$ cat src/rtl/forwarding_hazard_unit.sv
// Forwarding and load-use hazard detection for a 5-stage pipeline.
// Tracks EX/MEM/WB producers and selects operand bypasses one cycle ahead of EX.
module forwarding_hazard_unit #(
  parameter int unsigned STALL_CNT_W = 16
) (
  input  logic                   clk,
  input  logic                   reset,
  input  logic                   i_id_valid,
  input  logic [4:0]             i_id_rs,
  input  logic [4:0]             i_id_rt,
  input  logic                   i_id_uses_rs,
  input  logic                   i_id_uses_rt,
  input  logic [4:0]             i_id_write_register,
  input  logic                   i_id_reg_write,
  input  logic                   i_id_mem_read,
  input  logic                   i_flush,
  output logic [1:0]             o_forward_a,
  output logic [1:0]             o_forward_b,
  output logic                   o_stall,
  output logic [STALL_CNT_W-1:0] o_stall_count
);

  typedef struct packed {
    logic       valid;
    logic       reg_write;
    logic       mem_read;
    logic [4:0] dest;
  } slot_t;

  localparam slot_t Bubble = '0;

  localparam logic [1:0] FwdRegFile = 2'b00;
  localparam logic [1:0] FwdMem     = 2'b01;
  localparam logic [1:0] FwdWb      = 2'b10;

  slot_t ex_q, ex_d;
  slot_t mem_q, mem_d;
  slot_t wb_q, wb_d;

  logic [1:0]             fwd_a_q, fwd_a_d;
  logic [1:0]             fwd_b_q, fwd_b_d;
  logic [STALL_CNT_W-1:0] count_q, count_d;

  logic stall;
  logic bubble;

  // $0 is hardwired to zero, so a write to it never produces a forwardable value.
  function automatic logic slot_match(input slot_t s, input logic [4:0] r);
    return s.valid && s.reg_write && (s.dest == r) && (r != 5'd0);
  endfunction

  // A load still in EX cannot supply data yet; that case is covered by the stall.
  function automatic logic [1:0] fwd_sel(input logic uses, input logic [4:0] r,
                                         input slot_t ex, input slot_t mem);
    logic [1:0] sel;
    sel = FwdRegFile;
    if (uses) begin
      if (slot_match(ex, r) && !ex.mem_read) begin
        sel = FwdMem;
      end else if (slot_match(mem, r)) begin
        sel = FwdWb;
      end
    end
    return sel;
  endfunction

  always_comb begin
    stall = 1'b0;
    if (i_id_valid && !i_flush && ex_q.mem_read) begin
      stall = (i_id_uses_rs && slot_match(ex_q, i_id_rs)) ||
              (i_id_uses_rt && slot_match(ex_q, i_id_rt));
    end
  end

  assign bubble = stall || i_flush;

  always_comb begin
    ex_d    = Bubble;
    mem_d   = ex_q;
    wb_d    = mem_q;
    fwd_a_d = FwdRegFile;
    fwd_b_d = FwdRegFile;
    count_d = count_q;

    if (!bubble) begin
      ex_d.valid     = i_id_valid;
      ex_d.reg_write = i_id_reg_write;
      ex_d.mem_read  = i_id_mem_read;
      ex_d.dest      = i_id_write_register;
      if (i_id_valid) begin
        fwd_a_d = fwd_sel(i_id_uses_rs, i_id_rs, ex_q, mem_q);
        fwd_b_d = fwd_sel(i_id_uses_rt, i_id_rt, ex_q, mem_q);
      end
    end

    if (stall && (count_q != '1)) begin
      count_d = count_q + STALL_CNT_W'(1);
    end
  end

  always_ff @(posedge clk or negedge reset) begin
    if (!reset) begin
      ex_q    <= Bubble;
      mem_q   <= Bubble;
      wb_q    <= Bubble;
      fwd_a_q <= FwdRegFile;
      fwd_b_q <= FwdRegFile;
      count_q <= '0;
    end else begin
      ex_q    <= ex_d;
      mem_q   <= mem_d;
      wb_q    <= wb_d;
      fwd_a_q <= fwd_a_d;
      fwd_b_q <= fwd_b_d;
      count_q <= count_d;
    end
  end

  assign o_forward_a   = fwd_a_q;
  assign o_forward_b   = fwd_b_q;
  assign o_stall       = stall;
  assign o_stall_count = count_q;

  // WB is kept only to mirror the real pipeline; it must trail MEM by exactly one cycle.
  wb_follows_mem: assert property (@(posedge clk) disable iff (!reset) wb_q == $past(mem_q));

  stall_excludes_flush: assert property (@(posedge clk) disable iff (!reset)
                                         !(o_stall && i_flush));

endmodule

$ cat config.mk
export PLATFORM = ihp-sg13g2
export DESIGN_NAME = forwarding_hazard_unit
export DESIGN_NICKNAME = d
export VERILOG_FILES = /design/src/rtl/forwarding_hazard_unit.sv
export SDC_FILE = /design/constraint.sdc
export NUM_CORES = 1
export LEC_CHECK = 0
export ABC_AREA = 1
export BUFFER_PORTS_ARGS = -buffer_cell sg13g2_buf_4
export CAP_MARGIN = 20
export CORE_ASPECT_RATIO = 0.5
export CORE_MARGIN = 20
export CORE_UTILIZATION = 33
export DETAILED_ROUTE_END_ITERATION = 8
export PLACE_DENSITY_LB_ADDON = 0.3
export RECOVER_POWER = 25
export SYNTH_ARGS = -nofsm -noshare
export SYNTH_HDL_FRONTEND = slang
export SYNTH_SLANG_ARGS = --single-unit
$ cat constraint.sdc
create_clock -name clk -period 1.9 [get_ports clk]
set_input_delay 0.285 -clock clk [delete_from_list [all_inputs] [get_ports clk]]
set_output_delay 0.285 -clock clk [all_outputs]
set_load 0.02 [all_outputs]
==> impl_metrics.py <==
metrics = {
    "pwr": {
        "ir_drop_mv": 5.43,
        "power_frac_seq": 0.610,
        "clkPwrFrac": 0.339,
        "p_comb_frac": 0.051,
        "switchingPower_uw": 258,
        "power_density_nw_per_um2": 386,
        "intPower_uw": 1400,
        "p_leak_uw": 0.361,
        "p_sw_frac": 0.156,
    },
    "layout": {
        "insertedDiodeCount": 0,
        "instances_no_fill": 299,
        "drive_above_1_share": 0.181,
        "fin_nets": 319,
        "syn_to_final_growth_pct": 26.6,
        "finish.instance_area_um2": 4310,
    },
    "route": {
        "wl_um": 6670,
        "vias_per_cell": 5.58,
        "drc": 0,
        "first_iter_violations": 77,
        "detail-route-antenna-nets": 0,
        "post_drt_wl_per_cell_um": 22.3,
        "vias": 1668,
        "drt_pass1_iterations": 4,
    },
    "timing": {
        "worst_slew_pin_slew_ns": 0.227,
        "maxSlewViolCount": 0,
        "tns_ns": 0,
        "finClkSkew_ns": 0.00351,
        "fin_crit_ns": 1.68,
        "setup_viol": 0,
        "timing.final.crit_share": 0.885,
        "slew_headroom": 0.910,
        "drv_fanout": 0,
        "hold_violations": 0,
        "rsz0062_at_grt": "false",
        "fmax_mhz": 595,
    },
    "synth": {
        "seq_area_frac_synth": 0.504,
        "synth_top_area_cell": "dfrbpq_1",
        "synth_common_cells": "nand2_1, inv_1, dfrbpq_1, nand3_1, nor2_1",
        "synth-main-ff-cell": "dfrbpq_1",
        "yosys_warnings": 1,
        "avgSynthCellArea_um2": 14.7,
        "syn_nets": 254,
        "synth_area_um2": 3400,
        "synth_most_common_cell": "nand2_1",
        "synthSimpleGateAreaFrac": 0.329,
        "synth.area.mux_share": 0,
        "synth_seq_cells": 35,
        "netlist_instances": 231,
        "synth.area.top_cells": "dfrbpq_1, nand2_1, inv_1",
        "synth_xor_area_frac": 0.0470,
        "synthDistinctLibCells": 23,
        "synthDominantCellAreaShare": 0.504,
        "synth-compound-area-share": 0.0469,
        "synth_comb_area_leader": "simple AND/OR/NAND/NOR gates",
    },
    "grt": {
        "grt_overflow_total": 0,
        "grt_pass1_vias": 1728,
        "grt_max_degree": 9,
        "antenna_found_initial": 0,
        "grt_usage": 0.0478,
        "grt_pass1_wl_um": 11100,
    },
    "run_status": {
        "outcome": "finished clean",
    },
    "die": {
        "row_count": 18,
        "die_height_um": 112,
        "n_tap_cell": 0,
        "dieArea_um2": 20500,
        "core_um2": 9730,
        "dieWidth_um": 184,
        "io_pins": 44,
        "start_util": 0.349,
    },
    "critical_path": {
        "end_kind": "flip-flop",
        "critPathMaxFanout": 6,
        "startpoint_type": "flip-flop",
        "slowest_delay_ns": 0.21,
        "path_cells": "nand3_1 -> nor3_2 -> nand4_1 -> nor2b_2 -> nand3_1 -> nor3_2 -> nand3_1 -> buf_1 -> buf_1 -> nand2_1 -> nand2_1 -> nand2_1",
        "cp_top_family": "simple AND/OR/NAND/NOR gates",
        "cpMaxStageDelayCell": "dfrbpq_1",
        "crit_type": "reg2reg",
        "crit_buf_inv": 2,
        "required_ns": 1.95,
        "cp.arrival_ns": 1.73,
    },
    "cts": {
        "cts_buffers": 9,
        "clkTransAtPathRegs_ns": 0.03,
        "cts_tree": "built",
        "clockBufferDepth": 2,
        "htreeDepth": 3,
        "cts_sinks": 35,
        "ctsHoldBuffers": 0,
        "root_buffer": "buf_8",
        "clk_latency_ns": 0.17,
    },
    "place": {
        "dp.final_hpwl_um": 5320,
        "place_area_um2": 4050,
        "gp_congestion": 0.490,
        "portBuffers": 43,
        "dp_cells": 281,
    },
    "job": {
        "maxCapViolations": 0,
    },
    "worst_hold_path": {
        "hold_path.class": "reg2reg",
    },
}
cells by family (layout without fill, tap and decap cells):
kind of cell | Yosys count | after routing
flops | 35 | 35
simple gates | 130 | 130
xor+xnor | 11 | 11
buf+inv | 39 | 107
compound gates | 16 | 16
what timing repair did:
| action | in CTS | in global routing |
|---|---|---|
| setup buffers | 0 | 4 |
| endpoints found under the setup margin | 0 | 10 |
| resized for setup | 0 | 0 |
power groups by stage:
stage / Clock [uW] / Sequential (uW) / Combinational (uW)
finish: 562 / 1010 / 85.2
global route: 606 / 1010 / 95.1
CTS: 575 / 1010 / 86.9
detailed placement: 0 / 1020 / 86.2
global placement: 0 / 1020 / 83.4
floorplan: 0 / 1020 / 35.1
registers in the layout, summed over array words and instances, names as in the netlist:
name           cells
o_stall_count     16
o_forward_b        2
mem_q              7
ex_q               8
o_forward_a        2
through the flow:
| step | power, uW | utilization | setup slack [ns] | hold slack [ns] |
|---|---|---|---|---|
| after floorplan | 1050 | - | 0.314 | 0.193 |
| after CTS | 1670 | 0.440 | 0.113 | 0.205 |
| after global placement | 1100 | 0.416 | 0.219 | 0.196 |
| after global routing | 1720 | 0.442 | 0.0149 | 0.211 |
| final | 1660 | 0.442 | 0.219 | 0.204 |
| after detailed placement | 1110 | 0.416 | 0.137 | 0.197 |
cell usage in the layout, fill, tap and decap left out, drive strengths merged, types with 2 or more instances in the layout:
cell type and n:
inv 41, nand2 49, a21oi 5, nor2b 14, nand4 9, nand3b 3
dfrbpq 35, and3 2, o21ai 6, nor3 9, nand2b 3, nor2 18
nand3 19, xnor2 6, a22oi 3, buf 66, nor4 4, xor2 5
layer usage:
| layer | wire (um) | up-vias | track usage |
|---|---|---|---|
| Metal1 | - | 912 | - |
| Metal5 | 0 | - | 0 |
| Metal2 | 3750 | 719 | 0.126 |
| Metal3 | 2770 | 37 | 0.0712 |
| Metal4 | 151 | 0 | 0.00180 |
final cells by class:
| cell class | count | area (um^2) |
|---|---|---|
| Clock buffer | 9 | 212 |
| Clock inverter | 5 | 27.2 |
| Fill cell | 605 | 5430 |
| Inverter | 36 | 196 |
| Multi-Input combinational cell | 157 | 1440 |
| Sequential cell | 35 | 1710 |
| Timing Repair Buffer | 57 | 719 |
worst paths after layout:
| check | from | end | slack, ns | cells after the start |
|---|---|---|---|---|
| worst min register to register | ex_q[6] | mem_q[6] | 0.20 | 0 |
| worst min-delay path | ex_q[6] | mem_q[6] | 0.20 | 0 |
| min in group asynchronous | reset | o_forward_b[1] | 0.44 | 1 |
| max in group asynchronous | reset | o_stall_count[14] | 0.94 | 3 |
| worst max-delay path | o_stall_count[0] | o_stall_count[3] | 0.22 | 12 |
| worst max register to register | o_stall_count[0] | o_stall_count[3] | 0.22 | 12 |
(Power assumes the default switching activity.)
